### src/rtl/instr_pkg.sv
// Shared opcode field positions, status-flag indices and the decoded-instruction bundle
// used by the 6502 pre-decode queue.
package instr_pkg;

  localparam int unsigned AAA_MSB = 7;
  localparam int unsigned AAA_LSB = 5;
  localparam int unsigned BBB_MSB = 4;
  localparam int unsigned BBB_LSB = 2;
  localparam int unsigned CC_MSB  = 1;
  localparam int unsigned CC_LSB  = 0;

  localparam logic [1:0] CC_00 = 2'b00;
  localparam logic [1:0] CC_01 = 2'b01;
  localparam logic [1:0] CC_10 = 2'b10;
  localparam logic [1:0] CC_11 = 2'b11;

  localparam int unsigned FLAG_N = 6;
  localparam int unsigned FLAG_V = 5;
  localparam int unsigned FLAG_B = 4;
  localparam int unsigned FLAG_D = 3;
  localparam int unsigned FLAG_I = 2;
  localparam int unsigned FLAG_Z = 1;
  localparam int unsigned FLAG_C = 0;

  localparam logic [6:0] FM_N    = 7'b1 << FLAG_N;
  localparam logic [6:0] FM_V    = 7'b1 << FLAG_V;
  localparam logic [6:0] FM_B    = 7'b1 << FLAG_B;
  localparam logic [6:0] FM_D    = 7'b1 << FLAG_D;
  localparam logic [6:0] FM_I    = 7'b1 << FLAG_I;
  localparam logic [6:0] FM_Z    = 7'b1 << FLAG_Z;
  localparam logic [6:0] FM_C    = 7'b1 << FLAG_C;
  localparam logic [6:0] FM_NZ   = FM_N | FM_Z;
  localparam logic [6:0] FM_NZC  = FM_NZ | FM_C;
  localparam logic [6:0] FM_NVZ  = FM_NZ | FM_V;
  localparam logic [6:0] FM_NVZC = FM_NVZ | FM_C;
  localparam logic [6:0] FM_ALL  = '1;

  typedef struct packed {
    logic [1:0] len;
    logic       sums;
    logic       ands;
    logic       ors;
    logic       eors;
    logic       srs;
    logic       dec_en;
    logic [6:0] flag_en;
    logic       illegal;
  } decode_t;

  function automatic logic [1:0] op_len(input logic [7:0] op);
    logic [2:0] b;
    b = op[BBB_MSB:BBB_LSB];
    op_len = 2'd2;
    case (op[CC_MSB:CC_LSB])
      CC_01: op_len = (b == 3'b011 || b == 3'b110 || b == 3'b111) ? 2'd3 : 2'd2;
      CC_10: begin
        if (b == 3'b011 || b == 3'b111)      op_len = 2'd3;
        else if (b == 3'b010 || b == 3'b110) op_len = 2'd1;
        else                                 op_len = 2'd2;
      end
      CC_00: begin
        if (op == 8'h20)                                   op_len = 2'd3;
        else if (op == 8'h00 || op == 8'h40 || op == 8'h60) op_len = 2'd1;
        else if (b == 3'b000)                              op_len = 2'd2;
        else if (b == 3'b010 || b == 3'b110)               op_len = 2'd1;
        else if (b == 3'b011 || b == 3'b111)               op_len = 2'd3;
        else                                               op_len = 2'd2;
      end
      default: op_len = 2'd1;
    endcase
  endfunction

endpackage

### src/rtl/opcode_decode.sv
// Combinational 6502 opcode decoder: length, ALU select, decimal enable, flag-update
// enables and illegal-opcode detection.
module opcode_decode import instr_pkg::*; #(
  parameter int unsigned DECIMAL_EN   = 1,
  parameter int unsigned TRAP_ILLEGAL = 1
) (
  input  logic [7:0] i_opcode,
  output decode_t    o_dec
);

  logic [2:0] w_aaa;
  logic [2:0] w_bbb;
  logic [1:0] w_cc;
  logic       w_illegal;
  decode_t    w_dec;

  assign w_aaa = i_opcode[AAA_MSB:AAA_LSB];
  assign w_bbb = i_opcode[BBB_MSB:BBB_LSB];
  assign w_cc  = i_opcode[CC_MSB:CC_LSB];

  assign w_illegal = (w_cc == CC_11) || (i_opcode == 8'h89) ||
                     (w_cc == CC_10 && w_bbb == 3'b000 && w_aaa != 3'b101) ||
                     (w_cc == CC_10 && w_bbb == 3'b100) ||
                     (i_opcode == 8'hDA) || (i_opcode == 8'hFA);

  always_comb begin
    w_dec     = '0;
    w_dec.len = op_len(i_opcode);
    case (w_cc)
      CC_01: begin
        case (w_aaa)
          3'd0: begin w_dec.ors  = 1'b1; w_dec.flag_en = FM_NZ; end
          3'd1: begin w_dec.ands = 1'b1; w_dec.flag_en = FM_NZ; end
          3'd2: begin w_dec.eors = 1'b1; w_dec.flag_en = FM_NZ; end
          3'd3: begin w_dec.sums = 1'b1; w_dec.dec_en = 1'b1; w_dec.flag_en = FM_NVZC; end
          3'd4: ;
          3'd5: w_dec.flag_en = FM_NZ;
          3'd6: begin w_dec.sums = 1'b1; w_dec.flag_en = FM_NZC; end
          default: begin w_dec.sums = 1'b1; w_dec.dec_en = 1'b1; w_dec.flag_en = FM_NVZC; end
        endcase
      end
      CC_10: begin
        // aaa 0..3 are ASL/ROL/LSR/ROR; aaa[1] picks the right-shifting pair
        if (!w_aaa[2]) begin
          if (w_bbb != 3'b110) begin
            w_dec.srs     = w_aaa[1];
            w_dec.flag_en = FM_NZC;
          end
        end else if (w_aaa == 3'd4) begin
          if (w_bbb == 3'b010) w_dec.flag_en = FM_NZ;
        end else if (w_aaa == 3'd5) begin
          w_dec.flag_en = FM_NZ;
        end else if (w_bbb[0] || (w_aaa == 3'd6 && w_bbb == 3'b010)) begin
          w_dec.sums    = 1'b1;
          w_dec.flag_en = FM_NZ;
        end
      end
      CC_00: begin
        case (i_opcode)
          8'h00:               w_dec.flag_en = FM_B | FM_I;
          8'h28, 8'h40:        w_dec.flag_en = FM_ALL;
          8'h18, 8'h38:        w_dec.flag_en = FM_C;
          8'h58, 8'h78:        w_dec.flag_en = FM_I;
          8'hB8:               w_dec.flag_en = FM_V;
          8'hD8, 8'hF8:        w_dec.flag_en = FM_D;
          8'h68, 8'h98, 8'hA8: w_dec.flag_en = FM_NZ;
          8'hA0, 8'hA4, 8'hAC, 8'hB4, 8'hBC: w_dec.flag_en = FM_NZ;
          8'h88, 8'hC8, 8'hE8: begin w_dec.sums = 1'b1; w_dec.flag_en = FM_NZ; end
          8'h24, 8'h2C:        begin w_dec.ands = 1'b1; w_dec.flag_en = FM_NVZ; end
          8'hC0, 8'hC4, 8'hCC, 8'hE0, 8'hE4, 8'hEC: begin
            w_dec.sums    = 1'b1;
            w_dec.flag_en = FM_NZC;
          end
          default: ;
        endcase
      end
      default: ;
    endcase

    if (w_illegal) begin
      w_dec         = '0;
      w_dec.len     = 2'd1;
      w_dec.illegal = (TRAP_ILLEGAL != 0);
    end
    if (DECIMAL_EN == 0) w_dec.dec_en = 1'b0;
  end

  assign o_dec = w_dec;

endmodule

### src/rtl/instr_predecode_queue.sv
// Assembles the fetched byte stream into whole 6502 instructions, decodes them at the
// opcode byte, and queues them toward execute with a valid/ready handshake.
module instr_predecode_queue import instr_pkg::*; #(
  parameter int unsigned DEPTH        = 2,
  parameter int unsigned DECIMAL_EN   = 1,
  parameter int unsigned TRAP_ILLEGAL = 1
) (
  input  logic        CLK,
  input  logic        RST,
  input  logic        FLUSH,
  input  logic [7:0]  BYTE_IN,
  input  logic        BYTE_VALID,
  output logic        BYTE_READY,
  output logic        INSTR_VALID,
  input  logic        INSTR_READY,
  output logic [7:0]  OPCODE,
  output logic [15:0] OPERAND,
  output logic [1:0]  LEN,
  output logic        SUMS,
  output logic        ANDS,
  output logic        ORS,
  output logic        EORS,
  output logic        SRS,
  output logic        DEC_EN,
  output logic [6:0]  FLAG_EN,
  output logic        ILLEGAL
);

  localparam int unsigned PW = (DEPTH > 1) ? $clog2(DEPTH) : 1;
  localparam int unsigned CW = PW + 1;
  localparam logic [CW-1:0] DEPTH_C = CW'(DEPTH);

  typedef enum logic [1:0] {S_OP, S_LO, S_HI} state_t;

  state_t        r_state, w_state_nx;
  logic [7:0]    r_op;
  logic [7:0]    r_lo;
  decode_t       r_dec;
  decode_t       w_dec;

  logic [7:0]    r_q_op      [DEPTH];
  logic [15:0]   r_q_operand [DEPTH];
  decode_t       r_q_dec     [DEPTH];
  logic [PW-1:0] r_wr_ptr, r_rd_ptr;
  logic [CW-1:0] r_count;

  logic          w_valid, w_pop, w_acc, w_push;
  logic [7:0]    w_push_op;
  logic [15:0]   w_push_operand;
  decode_t       w_push_dec;
  decode_t       w_head_dec;

  opcode_decode #(
    .DECIMAL_EN   (DECIMAL_EN),
    .TRAP_ILLEGAL (TRAP_ILLEGAL)
  ) u_decode (
    .i_opcode (BYTE_IN),
    .o_dec    (w_dec)
  );

  assign w_valid = (r_count != '0);
  assign w_pop   = w_valid & INSTR_READY;
  // Ready stays high during a flush so fetch never stalls; the byte itself is dropped.
  assign BYTE_READY = FLUSH | (r_count < DEPTH_C) | w_pop;
  assign w_acc      = BYTE_VALID & BYTE_READY & ~FLUSH;

  always_comb begin
    w_state_nx     = r_state;
    w_push         = 1'b0;
    w_push_op      = r_op;
    w_push_dec     = r_dec;
    w_push_operand = '0;
    if (w_acc) begin
      unique case (r_state)
        S_OP: begin
          w_push_op  = BYTE_IN;
          w_push_dec = w_dec;
          if (w_dec.len == 2'd1) w_push     = 1'b1;
          else                   w_state_nx = S_LO;
        end
        S_LO: begin
          if (r_dec.len == 2'd2) begin
            w_push         = 1'b1;
            w_push_operand = {8'h00, BYTE_IN};
            w_state_nx     = S_OP;
          end else begin
            w_state_nx = S_HI;
          end
        end
        S_HI: begin
          w_push         = 1'b1;
          w_push_operand = {BYTE_IN, r_lo};
          w_state_nx     = S_OP;
        end
        default: w_state_nx = S_OP;
      endcase
    end
  end

  always_ff @(posedge CLK or posedge RST) begin
    if (RST) begin
      r_state  <= S_OP;
      r_op     <= '0;
      r_lo     <= '0;
      r_dec    <= '0;
      r_wr_ptr <= '0;
      r_rd_ptr <= '0;
      r_count  <= '0;
    end else if (FLUSH) begin
      r_state  <= S_OP;
      r_wr_ptr <= '0;
      r_rd_ptr <= '0;
      r_count  <= '0;
    end else begin
      r_state <= w_state_nx;
      if (w_acc && r_state == S_OP) begin
        r_op  <= BYTE_IN;
        r_dec <= w_dec;
        r_lo  <= '0;
      end
      if (w_acc && r_state == S_LO) r_lo <= BYTE_IN;
      if (w_push) r_wr_ptr <= r_wr_ptr + 1'b1;
      if (w_pop)  r_rd_ptr <= r_rd_ptr + 1'b1;
      if (w_push && !w_pop)      r_count <= r_count + 1'b1;
      else if (!w_push && w_pop) r_count <= r_count - 1'b1;
    end
  end

  always_ff @(posedge CLK) begin
    if (w_push) begin
      r_q_op[r_wr_ptr]      <= w_push_op;
      r_q_operand[r_wr_ptr] <= w_push_operand;
      r_q_dec[r_wr_ptr]     <= w_push_dec;
    end
  end

  assign w_head_dec  = w_valid ? r_q_dec[r_rd_ptr] : '0;
  assign INSTR_VALID = w_valid;
  assign OPCODE      = w_valid ? r_q_op[r_rd_ptr] : '0;
  assign OPERAND     = w_valid ? r_q_operand[r_rd_ptr] : '0;
  assign LEN         = w_head_dec.len;
  assign SUMS        = w_head_dec.sums;
  assign ANDS        = w_head_dec.ands;
  assign ORS         = w_head_dec.ors;
  assign EORS        = w_head_dec.eors;
  assign SRS         = w_head_dec.srs;
  assign DEC_EN      = w_head_dec.dec_en;
  assign FLAG_EN     = w_head_dec.flag_en;
  assign ILLEGAL     = w_head_dec.illegal;

endmodule
### config.mk
export PLATFORM = ihp-sg13g2
export DESIGN_NAME = instr_predecode_queue
export DESIGN_NICKNAME = d
export VERILOG_FILES = /design/src/rtl/instr_pkg.sv /design/src/rtl/opcode_decode.sv /design/src/rtl/instr_predecode_queue.sv
export SDC_FILE = /design/constraint.sdc
export NUM_CORES = 1
export LEC_CHECK = 0
export BUFFER_PORTS_ARGS = -buffer_cell sg13g2_buf_2
export CAP_MARGIN = 10
export CORE_MARGIN = 20
export CORE_UTILIZATION = 59
export DETAILED_ROUTE_END_ITERATION = 7
export PLACE_DENSITY = 0.88
export SYNTH_ARGS = -nofsm -noshare
export SYNTH_HDL_FRONTEND = slang
export SYNTH_SLANG_ARGS = --single-unit
### constraint.sdc
create_clock -name CLK -period 2.3 [get_ports CLK]
set_clock_uncertainty 0.2 [all_clocks]
set_input_delay 0.575 -clock CLK [delete_from_list [all_inputs] [get_ports CLK]]
set_output_delay 0.575 -clock CLK [all_outputs]
set_load 0.01 [all_outputs]
# Word-level counts from Yosys, hierarchy flattened
# Memories as Yosys holds them, arrays and structs flattened.
# Index checks and enable logic that the tools add are counted.
[op_classes]
addsub = 4
multipliers = 0
div = 0
magnitude_cmp = 1
n_eq_ne = 53
shift = 0
muxes = 67
bitwise = 6
reduce_logical = 47
[op_table]
columns = ["cell", "n"]
rows = [
  ["8-bit equality test (second input constant)", 22],
  ["16-bit 2-to-1 mux", 6],
  ["7-bit case mux with 9 select lines", 1],
  ["8-bit 2-to-1 mux", 6],
  ["7-bit 2-to-1 mux", 6],
  ["7-bit case mux with 3 select lines", 2],
  ["8-bit by 6-bit equality test with 1-bit output (second input constant)", 5],
  ["8-bit by 7-bit equality test with 1-bit output (second input constant)", 5],
  ["16-bit case mux with 2 select lines", 1],
  ["2-bit 2-to-1 mux", 14],
  ["1-bit 2-to-1 mux", 26],
  ["3-bit equality test (second input constant)", 6],
  ["1-bit logical OR", 12],
  ["6-bit OR reduction", 2],
  ["11-bit OR reduction", 1],
  ["2-bit nonzero test", 5],
  ["2-bit OR reduction", 5],
  ["3-bit by 2-bit equality test with 1-bit output (second input constant)", 3],
  ["3-bit inequality test (second input constant)", 3],
  ["9-bit OR reduction", 1],
  ["2-bit equality test (second input constant)", 4],
  ["8-bit by 5-bit equality test with 1-bit output (second input constant)", 1],
  ["1-bit logical AND", 8],
  ["8-bit zero test", 1],
  ["other kinds (20)", 32],
]
[totals]
ff_bits = 38
latchBits = 0
ramBits = 80
rom_bits = 0
input_bits = 13
out_inout_bits = 42
elab_cells = 196
mem_count = 3
[mem_list]
columns = ["name", "words", "word_bits", "rd", "rd_ports_with_merged_regs", "write_ports", "line_no", "text"]
rows = [
  ["r_q_dec", 2, 16, 1, 0, 1, "instr_predecode_queue.sv:43", "decode_t r_q_dec [DEPTH];"],
  ["r_q_operand", 2, 16, 1, 0, 1, "instr_predecode_queue.sv:42", "logic [15:0] r_q_operand [DEPTH];"],
  ["r_q_op", 2, 8, 1, 0, 1, "instr_predecode_queue.sv:41", "logic [7:0] r_q_op [DEPTH];"],
]

# Logic depth before layout (Yosys ltp)
# Gate-level depths: netlist of run 1.
[logic_depth]
word_depth = 18
mapped_depth = 11
mapped_depth_nobuf = 6

# Cells and area by module
# From an unflattened synthesis of run 1, not the netlist that was laid out.
[unflattened]
hier_cells = 601
hier_area_um2 = 11495.8
[modules_own_cells]
columns = ["module", "instances", "cells_each", "area_each_um2", "seq_area_each_um2"]
rows = [
  ["instr_predecode_queue", 1, 492, 10480.0, 5780.7],
  ["opcode_decode", 1, 109, 1015.9, 0.0],
]

# Least setup slack after synthesis of run 1
# OpenSTA, ideal clock, no wires.
[synth_path]
kind = "in2reg"
from = "in FLUSH"
to = "mem r_q_dec[1][10] in the netlist's numbering"
setup_time_ps = 118
arrival_ps = 1771
required_ps = 1982
setup_slack_ps = 211
stages = 11
n_path_buf = 5
path_cell_list = "buf_4 -> nand2b_2 -> or3_1 -> buf_4 -> nand2b_1 -> buf_2 -> o21ai_1 -> nand2_2 -> buf_8 -> buf_8 -> mux2_1"
[synth_between]
elab_chain_len = 7
elab_cells_between_ends = 9
classes_between = "4 x mux; 5 x bitwise"
[synth_rtl]
columns = ["item", "line_no", "text"]
rows = [
  ["start: declaration", "instr_predecode_queue.sv:10", "input logic FLUSH,"],
  ["1-bit bitwise OR (2 in a row)", "instr_predecode_queue.sv:64", "assign BYTE_READY = FLUSH | (r_count < DEPTH_C) | w_pop;"],
  ["1-bit bitwise AND", "instr_predecode_queue.sv:65", "assign w_acc = BYTE_VALID & BYTE_READY & ~FLUSH;"],
  ["1-bit bitwise AND (*)", "instr_predecode_queue.sv:65", ""],
  ["1-bit 2-to-1 mux", "instr_predecode_queue.sv:73", "if (w_acc) begin"],
  ["1-bit 2-to-1 mux", "instr_predecode_queue.sv:130", "if (w_push) begin"],
  ["1-bit 2-to-1 mux (not written as such)", "instr_predecode_queue.sv:133", "r_q_dec[r_wr_ptr] <= w_push_dec;"],
  ["end: declaration", "instr_predecode_queue.sv:43", ""],
]
# Every way passes the cells marked *; elsewhere a longest branch is shown, timed or not.

# Worst setup path in the final report of run 1
[layout_path]
from = "reg r_rd_ptr"
to = "out ILLEGAL"
[layout_between]
elab_chain_len = 2
[layout_rtl]
columns = ["item", "line_no", "text"]
rows = [
  ["start: declaration", "instr_predecode_queue.sv:44", "logic [PW-1:0] r_wr_ptr, r_rd_ptr;"],
  ["start signal: assignment", "instr_predecode_queue.sv:123", "if (w_pop) r_rd_ptr <= r_rd_ptr + 1'b1;"],
  ["memory read 2 x 16 bit", "-", ""],
  ["16-bit 2-to-1 mux", "instr_predecode_queue.sv:137", "assign w_head_dec = w_valid ? r_q_dec[r_rd_ptr] : '0;"],
  ["end: declaration", "instr_predecode_queue.sv:26", "output logic ILLEGAL"],
]
# Every way passes these cells.

==> summary.md, run 1 <==
- reg -> out — worst setup path category
- no — RSZ-0062 raised after global routing
- 32.4 mm — wire length of the first global-routing pass
- 0 — final setup violation count
- 34 — row count
- sg13g2_dfrbpq_1 (115), sg13g2_mux2_1 (86), sg13g2_nand2_1 (80) — most used cells in the layout excluding fill and tap cells
- 0 — post-CTS repair timing setup buffer count
- 5 — H-tree depth
- 20.3% — area added between synthesis and finish
- 0.42 ns — clock latency of the later-clocked register in the worst-skew pair
- fanout limit — violations in the final reports
- finished with violations — result of the run
- flip-flop — kind of launch point of the worst setup path
- 3.40 mV — Max VDD drop
- 4 — buffers plus inverters on the worst setup path
- 0 — total inserted antenna cells
- buffers and inverters — Top Family by Delay on Critical Path
- 18.0 um2 — mean post-synth cell area
- 2.19 ns — clock period minus worst slack
- 54 — input/output buffers
- 49 — number of CTS-inserted buffers
- 0 — sum of overflow across all layers after global routing
- 812 — final std cells w/o fill
- 0.353 ns — transition time at the pin with the least slew margin
- 30400 um2 — die outline area
- 0 — number of antenna-violating nets in the routed design
- 750 — cell count after placement
- 0.151 — share of cells above drive strength 1
- 0 — Hold-fix buffers, CTS
- 457 MHz — top achievable clock speed
- 0.859 — Worst slew margin
- 814 — net count of the finished layout
- 0 — number of endpoints with negative hold slack in the final report
- 10600 um2 — post-synthesis instance area
- 0.618 — initial core utilization
- 4460 um2 — total area of multi-input combinational cells
- 0.00542 W — total power consumption of the routed design
- 174 um — horizontal die dimension
- sg13g2_dfrbpq_1 — cell type contributing the most total cell area after synthesis
- 5630 um2 — register area
- 115 — sink count of the clock tree
- 25.2 um — post-detailed-route wirelength per cell
- 0 — Remaining DRCs
- 55 — top-level I/O count
- 0.0909 — total global routing track utilization
- 1 — synth warn
- 0.530 — share of the synthesized area in the top cell type
- done — TritonCTS clock tree
- 1 — number of max-fanout violations in the final report
- 730 — number of fill cells in the layout
- 0 — number of maximum-capacitance violations
- 115 — number of synthesized register bits
- 0.34 ns — Worst path max stage delay
- 20.5 mm — wirelength, routed
- 3 — deepest clock path buffer count
- buf_1, buf_1, buf_1, nand2_1, a21oi_1, buf_2 — cells traversed along the worst timing path
- 0 — tap cells
- 0 — antenna violations before repair
- sg13g2_buf_1 — cell mode on critical path
- output port — endpoint class of the critical path
- 17 — maximum number of pins on one net before global-route repair
- 0.530 — share of the yosys chip area belonging to registers
- 4849 — via count of the first global-routing pass
- 424 nW/um2 — pwr dens
- 17200 um2 — Core Footprint
- 0.951 — final critical-path share of the clock period
- 6.00 — Via density
- 0.489 — routability cong.
- reg -> reg — worst min path class
- sg13g2_buf_4 — root buffer cell
- 325 — violation count after the first detailed-routing iteration
- 15.4 mm — total half-perimeter wirelength after legalization and detailed placement
- 0 ns — final total negative setup slack
- 0 — cts repair resizes
- 0.03 ns — clock-pin slew reported for the worst setup and hold paths after clock tree synthesis
- 8 — top fanout value on the critical path
- 4873 — routed via count
- 1.41 ns — arrival time of the worst setup path
- 0 — max-slew violation count
- 1.52 ns — Required @ worst endpoint
- 589 — Gate Count Post-Synth
- sg13g2_dfrbpq_1 (53%), sg13g2_mux2_1 (15%), sg13g2_nand2_1 (5.5%) — main area contributors after synthesis
- 359 nW — standby leakage power
- sg13g2_dfrbpq_1 — CP max-delay cell
- 5 — iteration count of the initial detailed-routing pass
- 174 um — height of the die
- 31 — number of unique standard cell types used by synthesis
- sg13g2_dfrbpq_1 — most common cell after layout, fill and taps aside
==> cells by family (layout without fill, tap and decap cells) <==
kind of cell / Yosys count / in the layout / synth area share
compound gates: 112 / 112 / 0.101
buf+inv: 61 / 207 / 0.0502
simple gates: 213 / 213 / 0.170
xor+xnor: 1 / 1 / 0.00137
flops: 115 / 115 / 0.530
mux: 86 / 86 / 0.147
other cells: 1 / 78 / 0.000683
==> synth_stat cells <==
| library cell | number |
|---|---|
| sg13g2_a21o_1 | 7 |
| sg13g2_buf_2 | 6 |
| sg13g2_and2_1 | 9 |
| sg13g2_buf_4 | 9 |
| sg13g2_or4_1 | 1 |
| sg13g2_or2_1 | 7 |
| sg13g2_nand3_1 | 4 |
| sg13g2_a22oi_1 | 11 |
| sg13g2_nor2b_1 | 9 |
| sg13g2_a221oi_1 | 3 |
| sg13g2_nand2_2 | 1 |
| sg13g2_and3_1 | 2 |
| sg13g2_nand3b_1 | 1 |
| sg13g2_nor4_1 | 12 |
| sg13g2_inv_1 | 10 |
| sg13g2_nand2_1 | 80 |
| sg13g2_nand2b_1 | 51 |
| sg13g2_nand2b_2 | 1 |
| sg13g2_xnor2_1 | 1 |
| sg13g2_inv_2 | 1 |
| sg13g2_nand4_1 | 1 |
| sg13g2_tiehi | 1 |
| sg13g2_mux2_1 | 86 |
| sg13g2_o21ai_1 | 37 |
| sg13g2_nor3_1 | 11 |
| sg13g2_nor2_1 | 21 |
| sg13g2_dfrbpq_1 | 115 |
| sg13g2_or3_1 | 2 |
| sg13g2_buf_1 | 33 |
| sg13g2_a21oi_1 | 54 |
| sg13g2_buf_8 | 2 |
==> worst paths after layout <==
| check | start | slack [ns] | end | cells after the start |
|---|---|---|---|---|
| worst max-delay path | r_rd_ptr | 0.11 | ILLEGAL | 6 |
| worst min register to register | r_lo[3] | 0.1 | r_lo[3] | 2 |
| worst min-delay path | r_lo[3] | 0.1 | r_lo[3] | 2 |
| worst max register to register | r_count[1] | 0.49 | r_q_op[0][7] | 9 |
| max in group asynchronous | RST | 1.20 | r_lo[6] | 4 |
| min in group asynchronous | RST | 0.30 | r_dec[13] | 2 |
==> routing by layer <==
metal   vias up  wire length [um]  GRT usage
Metal2     2174             11200      0.249
Metal5        -                 9          0
Metal4        4              1210    0.00296
Metal3      232              8050      0.127
Metal1     2463                 -          -
==> state kept, by name, indices dropped and copies added (netlist names) <==
name / count
r_rd_ptr: 1
r_q_dec: 30
r_dec: 15
r_count: 2
r_q_op: 16
r_lo: 8
r_wr_ptr: 1
r_op: 8
r_state: 2
r_q_operand: 32
==> stage by stage <==
step,setup slack (ns),area (um2),hold WS [ns],util
2_1_floorplan,0.211,11200,0.0635,-
3_3_place_gp,0.139,11900,0.0717,0.689
3_5_place_dp,0.0947,11900,0.0802,0.689
4_1_cts,0.113,12800,0.0930,0.743
5_1_grt,0.00313,12800,0.105,0.743
6_report,0.113,12800,0.0957,0.743
==> area by class of cell <==
cell class                 instances  share of cell area
sequential                       115               0.440
multi-input combinational        412               0.348
timing repair buffer             134              0.0898
clock buffer                      49              0.0669
tie                               78              0.0442
clock inverter                    13             0.00553
inverter                          11             0.00482
==> worst min-delay path: stages (launching register included) <==
cell and delay, ns:
sg13g2_dfrbpq_1 0.18, sg13g2_nand2_1 0.04, sg13g2_o21ai_1 0.04
==> where the power goes <==
| part | switching [W] | internal [W] |
|---|---|---|
| logic | 0.000263 | 0.000266 |
| registers | 0.000105 | 0.00313 |
| clock network | 0.000613 | 0.00105 |
Note: power is estimated with default switching activity, not from simulation.
==> inputs of run 2 (changes only) <==
Settings changed: CORE_ASPECT_RATIO set to 1.4.
==> run 2 against run 1 <==
Compared with the run above:
- the run still ends with fanout limit unresolved
- die area grew 0.50%
- largest cell class unchanged
- critical path type unchanged
- sequential share of layout area shrank 2.0 points
- highest routed layer unchanged
- setup slack gained 0.050 ns
- critical path depth shrank 1
- first-iteration DRC count grew 40%
- largest power group unchanged
==> summary.md, run 2 (same netlist as run 1, synthesis figures left out) <==
- finished with violations — result of the run
- fanout limit — violations in the final reports
- 32 — number of flip-flops in the largest register
- 0.433 — clock power share
- 0.520 — routability cong.
- 17 — maximum number of pins on one net before global-route repair
- 0.0236 ns — pre-CTS setup slack
- 0.860 — Worst slew margin
- 0.37 ns — clock latency of the later-clocked register in the worst-skew pair
- 54 — input/output buffers
- reg -> out — worst setup path category
- 0 — final setup violation count
- Metal5 — highest metal used
- 456 — violation count after the first detailed-routing iteration
- 0.080 — combinational power share
- 2.14 ns — clock period minus worst slack
- 5028 — routed via count
- 0 — post-CTS repair timing setup buffer count
- 1 — number of max-fanout violations in the final report
- sg13g2_nor2_1 — CP max-delay cell
- 0 — tap cells
- 55 — top-level I/O count
- 1.50 mm — DR WL Metal4
- 1.52 ns — Required @ worst endpoint
- 3 — deepest clock path buffer count
- nor2_1, buf_2, buf_2, a21oi_1, buf_2 — cells traversed along the worst timing path
- sg13g2_buf_8 — root buffer cell
- 115 — sink count of the clock tree
- 0 — sum of overflow across all layers after global routing
- 21.7 mm — wirelength, routed
- 6.23 — Via density
- 199 um — height of the die
- 0 — Hold-fix buffers, CTS
- 12.3 mm — routed length on Metal2
- 0.179 — net switching share of the total power
- 26.9 um — post-detailed-route wirelength per cell
- 0.0874 ns — WHS
- 0.929 — final critical-path share of the clock period
- 0 — number of endpoints with negative hold slack in the final report
- 7.84 mm — length of routed Metal3 wiring
- reg -> reg — worst min path class
- 7.08 mV — Max VDD drop
- 5 — iteration count of the initial detailed-routing pass
- sg13g2_dfrbpq_1 (115), sg13g2_mux2_1 (86), sg13g2_nand2_1 (80) — most used cells in the layout excluding fill and tap cells
- 30500 um2 — die outline area
- 15.2 mm — total half-perimeter wirelength after legalization and detailed placement
- 0.25 ns — Worst path max stage delay
- sg13g2_dfrbpq_1 — most common cell after layout, fill and taps aside
- 1.36 ns — arrival time of the worst setup path
- 17600 um2 — Core Footprint
- 0 ns — final total negative setup slack
- 0 — number of antenna-violating nets in the routed design
- 0.00548 W — total internal power
- 0 — antenna violations before repair
- r_q_operand — register bank with the most flops
- 0.487 — sequential share of power
- 153 um — horizontal die dimension
- 371 nW — standby leakage power
- 0.352 ns — transition time at the pin with the least slew margin
- 0.606 — initial core utilization
- 0 — number of maximum-capacitance violations
- 497 nW/um2 — pwr dens
- sg13g2_buf_2 — cell mode on critical path
- done — TritonCTS clock tree
- 41 — row count
- 0 — total inserted antenna cells
- buffers and inverters — Top Family by Delay on Critical Path
- 0.00119 W — switching power total
- 0.02 ns — clock-pin slew reported for the worst setup and hold paths after clock tree synthesis
- 33.9 mm — wire length of the first global-routing pass
- 0 — max-slew violation count
- 5 — H-tree depth
- 4932 — via count of the first global-routing pass
- 809 — net count of the finished layout
- output port — endpoint class of the critical path
- 0.156 — share of cells above drive strength 1
- 0 — Remaining DRCs
- 0.0982 — total global routing track utilization
- flip-flop — kind of launch point of the worst setup path
- r_q_operand x32, r_q_dec x30, r_q_op x16 — Regs by FF count
- no — RSZ-0062 raised after global routing
- 8 — top fanout value on the critical path
- 0.164 ns — minimum setup slack in the final design
- 0 — cts repair resizes
- 26.1% — area added between synthesis and finish
- 468 MHz — top achievable clock speed
- 3 — buffers plus inverters on the worst setup path
- 49 — number of CTS-inserted buffers
-- run 2: cell count changes in the layout (fill, tap and decap cells not counted) --
cell and change:
sg13g2_buf_1 -8, sg13g2_buf_16 +16, sg13g2_buf_2 +4, sg13g2_buf_8 +17, sg13g2_buf_4 -34
-- run 2: power by group through the flow --
stage	Sequential (W)	Clock (W)	Combinational (W)
4_1_cts	0.00325	0.00290	0.000526
5_1_grt	0.00327	0.00301	0.000585
3_5_place_dp	0.00326	0	0.000512
6_report	0.00325	0.00289	0.000532
2_1_floorplan	0.00322	0	0.000395
3_3_place_gp	0.00325	0	0.000490
-- run 2: worst reg2reg max path, stage delays in order, from the launching register on --
cell and delay, ns:
sg13g2_dfrbpq_1 0.22, sg13g2_nor2b_1 0.20, sg13g2_or3_1 0.13, sg13g2_nand2b_1 0.09
sg13g2_buf_2 0.13, sg13g2_buf_8 0.10, sg13g2_buf_1 0.18, sg13g2_buf_2 0.19
sg13g2_mux2_1 0.22, sg13g2_mux2_1 0.14
-- run 2: final timing paths --
check	endpoint	from	slack, ns	cells past startpoint
max in group asynchronous	r_dec[15]	RST	1.09	4
hold / removal	r_lo[3]	r_lo[3]	0.09	2
min in group asynchronous	r_lo[1]	RST	0.41	2
setup / recovery	OPCODE[0]	r_count[1]	0.16	5
hold reg to reg	r_lo[3]	r_lo[3]	0.09	2
setup reg to reg	r_q_op[0][2]	r_count[1]	0.39	9
-- run 2: per-stage QoR --
| stage | total power (W) | instances | cell area, um2 | utilization |
|---|---|---|---|---|
| 6_report | 0.00667 | 807 | 13400 | 0.764 |
| 5_1_grt | 0.00686 | 807 | 13400 | 0.764 |
| 4_1_cts | 0.00667 | 807 | 13400 | 0.764 |
| 3_5_place_dp | 0.00378 | 745 | 11800 | 0.674 |
| 3_3_place_gp | 0.00374 | 745 | 11800 | 0.674 |
| 2_1_floorplan | 0.00362 | 666 | 11200 | - |
-- run 2: final cells by class --
class                           count  area (um2)
Clock buffer                       49        1500
Clock inverter                     13        70.8
Fill cell                         669        4150
Inverter                           11        61.7
Multi-Input combinational cell    412        4460
Sequential cell                   115        5630
Tie cell                           78         566
Timing Repair Buffer              129        1110
-- run 2: layer usage --
metal | vias to the layer above | GRT usage
Metal1 | 2454 | -
Metal2 | 2288 | 0.283
Metal3 | 276 | 0.127
Metal4 | 10 | 0.00393
Metal5 | - | 0
==> inputs of run 3 (changes only) <==
Settings changed: CORE_UTILIZATION 59 to 54, PLACE_DENSITY 0.88 to 0.84, SYNTH_HIERARCHICAL set to 1.
Clock period 2.3 ns to 1.85 ns, I/O delays scaled along.
==> run 3 against run 2 <==
Compared with the run above:
- the run ends with fanout limit, setup timing unresolved
- synthesized cell count grew 2.0%
- sequential power grew 28%
- routed wire length grew 9.8%
- clock power grew 24%
- sequential share of layout area shrank 2.5 points
==> summary.md, run 3 <==
- 8.68 mm — length of routed Metal3 wiring
- 36.6 mm — wire length of the first global-routing pass
- 35 — number of unique standard cell types used by synthesis
- 0 — Hold-fix buffers, CTS
- 17 — maximum number of pins on one net before global-route repair
- 0.420 — clock power share
- 1.89 ns — arrival time of the worst setup path
- 1 — number of max-fanout violations in the final report
- r_lo[3] — launch point of the worst hold path
- 583 nW/um2 — pwr dens
- fanout limit, setup timing — violations in the final reports
- r_state[0] — reg-to-reg startpoint
- 163 um — horizontal die dimension
- input port — kind of launch point of the worst setup path
- 6.16 — Via density
- 1.00 — final critical-path share of the clock period
- sg13g2_dfrbpq_1 — dominant cell by count in the synthesized netlist
- 3 — buffers plus inverters on the worst setup path
- 0 — Remaining DRCs
- in -> reg — worst setup path category
- 0 — number of antenna-violating nets in the routed design
- 5305 — routed via count
- 0.717 — core occupancy in the finished layout
- sg13g2_dfrbpq_1 — Main synth FF type
- 27.7 um — post-detailed-route wirelength per cell
- reg -> reg — worst min path class
- 5202 — via count of the first global-routing pass
- r_q_dec[0][13] — endpoint of the lowest-slack register-to-register path
- flip-flop — endpoint class of the critical path
- r_lo[3] — Worst Hold Path EP
- 0.521 — routability cong.
- 0.503 — share of the yosys chip area belonging to registers
- 11500 um2 — post-synthesis instance area
- 0 — number of endpoints with negative hold slack in the final report
- 0 — max-slew violation count
- 866 — net count of the finished layout
- 10.8 mV — Max VDD drop
- 0.503 — share of the synthesized area in the top cell type
- sg13g2_dfrbpq_1 — cell type contributing the most total cell area after synthesis
- 0.486 — sequential share of power
- 54 — input/output buffers
- 0 — number of maximum-capacitance violations
- 3 — deepest clock path buffer count
- 13.4 mm — routed length on Metal2
- 16.4 mm — total half-perimeter wirelength after legalization and detailed placement
- 7 — top fanout value on the critical path
- 1.88 ns — Required @ worst endpoint
- -0.00609 ns — final total negative setup slack
- 0.00700 W — total internal power
- sg13g2_buf_8 — root buffer cell
- 0.18 ns — Worst path max stage delay
- 23.8 mm — wirelength, routed
- r_q_dec x32, r_q_operand x32 — Regs by FF count
- 34700 um2 — die outline area
- 539 MHz — top achievable clock speed
- 20400 um2 — Core Footprint
- 0.562 — initial core utilization
- done — TritonCTS clock tree
- yes — RSZ-0062 raised after global routing
- buf_2, nor4_2, and2_1, a21oi_1, o21ai_1, a21oi_2, nand2b_2, nand2_2, nand4_1, buf_8, buf_16, mux2_1 — cells traversed along the worst timing path
- 6 — Worst R2R Path Depth
- -0.00397 ns — minimum setup slack in the final design
- 4 — synth warn
- 118 — number of synthesized register bits
- 213 um — height of the die
- 3 — final setup violation count
- finished with violations — result of the run
- 0 — tap cells
- 601 — Gate Count Post-Synth
- sg13g2_dfrbpq_1 (116), sg13g2_mux2_1 (86), sg13g2_tiehi (80) — most used cells in the layout excluding fill and tap cells
- 49 — number of CTS-inserted buffers
- 118 — sink count of the clock tree
- 0 — total inserted antenna cells
- 0.38 ns — register-to-register setup slack
- 1.71 mm — DR WL Metal4
- 0.843 — Worst slew margin
- 0 — antenna violations before repair
- 27.4% — area added between synthesis and finish
- sg13g2_dfrbpq_1 (50%), sg13g2_mux2_1 (14%), sg13g2_a21oi_1 (4.3%) — main area contributors after synthesis
- 0.181 — net switching share of the total power
- 0 — sum of overflow across all layers after global routing
- sg13g2_nor4_2 — CP max-delay cell
- 55 — top-level I/O count
- 0.0922 — total global routing track utilization
- 5 — H-tree depth
- 19.1 um2 — mean post-synth cell area
- simple AND/OR/NAND/NOR gates — Top Family by Delay on Critical Path
- 0.094 — combinational power share
- 500 nW — standby leakage power
- 0.394 ns — transition time at the pin with the least slew margin
- 0.222 — share of cells above drive strength 1
- sg13g2_dfrbpq_1 — most common cell after layout, fill and taps aside
- 0.36 ns — clock latency of the later-clocked register in the worst-skew pair
- 44 — row count
- 801 — number of fill cells in the layout
- 4 — iteration count of the initial detailed-routing pass
- 0.00155 W — switching power total
- 462 — violation count after the first detailed-routing iteration
- sg13g2_dfrbpq_1 (118), sg13g2_mux2_1 (86), sg13g2_a21oi_1 (54) — synth cell count leaders
- 1.85 ns — clock period minus worst slack
- 2 — Hold Crit Depth
- 0.02 ns — clock-pin slew reported for the worst setup and hold paths after clock tree synthesis
-- run 3: cell types whose count changed in the layout (fill, tap and decap cells not counted), moves of 7 or more --
cell | before | now
sg13g2_nand4_1 | 1 | 14
sg13g2_buf_4 | 5 | 12
sg13g2_inv_1 | 23 | 37
sg13g2_buf_8 | 34 | 48
sg13g2_nand2_1 | 80 | 49
sg13g2_mux2_2 | 0 | 20
sg13g2_buf_1 | 55 | 75
sg13g2_nand3_1 | 4 | 16
sg13g2_nor2_1 | 21 | 13
-- run 3: cell families (layout without fill, tap and decap cells) --
family,Yosys count,count (layout),share of synthesized area
AO/OA/AOI/OAI,98,98,0.0805
XOR/XNOR,1,1,0.00126
buffers and inverters,79,260,0.0890
flip-flops,118,118,0.503
multiplexers,106,106,0.170
other,1,80,0.000631
AND/OR/NAND/NOR,198,198,0.155
-- run 3: how the worst max path moves through the flow --
| stage | from | endpoint | cells past startpoint |
|---|---|---|---|
| 6_report | BYTE_IN[5] | r_q_operand[1][13] | 12 |
| 3_3_place_gp | BYTE_IN[4] | r_q_operand[0][11] | 12 |
| 3_5_place_dp | BYTE_IN[2] | r_q_operand[0][11] | 12 |
| 2_1_floorplan | BYTE_IN[3] | r_q_dec[0][0] | 11 |
| 5_1_grt | BYTE_IN[5] | r_q_operand[1][13] | 12 |
| 4_1_cts | r_count[1] | OPCODE[6] | 5 |
-- run 3: repair_timing --
item,in CTS,in global routing
gates resized for setup,15,26
gates cloned,0,0
pin swaps,0,4
setup buffers,0,4
setup endpoints to repair,35,111
-- run 3: worst register-to-register path: stages (launching register included) --
cell,delay (ns)
sg13g2_dfrbpq_1,0.24
sg13g2_nor2_1,0.15
sg13g2_nand3_1,0.17
sg13g2_buf_8,0.13
sg13g2_buf_2,0.14
sg13g2_mux2_2,0.19
sg13g2_mux2_1,0.13
-- run 3: power by group through the flow --
| stage | sequential, W | combinational [W] | clock (W) |
|---|---|---|---|
| after floorplan | 0.00410 | 0.000577 | 0 |
| after global placement | 0.00415 | 0.000703 | 0 |
| after detailed placement | 0.00416 | 0.000733 | 0 |
| after CTS | 0.00415 | 0.000765 | 0.00360 |
| after global routing | 0.00417 | 0.000869 | 0.00376 |
| final | 0.00415 | 0.000803 | 0.00359 |
-- run 3: area by class of cell --
cell class                 count  area [um2]  share of cell area
tie                           80         581              0.0396
multi-input combinational    403        4740               0.324
timing repair buffer         173        1830               0.125
clock buffer                  49        1500               0.103
inverter                      28         154              0.0105
clock inverter                10        54.4             0.00372
sequential                   118        5780               0.395
-- run 3: routing by layer --
metal   track usage  part of all wire
Metal5            0                 0
Metal4      0.00351             0.072
Metal3        0.122              0.36
Metal2        0.259              0.56
-- run 3: per-stage QoR --
stage / total power [W] / instance area (um2) / setup WS [ns] / std cells / hold WS, ns
floorplan: 0.00468 / 12100 / -0.0989 / 680 / 0.0764
global placement: 0.00485 / 12800 / -0.237 / 798 / 0.0879
detailed placement: 0.00490 / 12800 / -0.307 / 798 / 0.0941
CTS: 0.00851 / 14400 / 0.00263 / 857 / 0.103
global route: 0.00880 / 14600 / -0.0857 / 861 / 0.116
finish: 0.00854 / 14600 / -0.00397 / 861 / 0.109
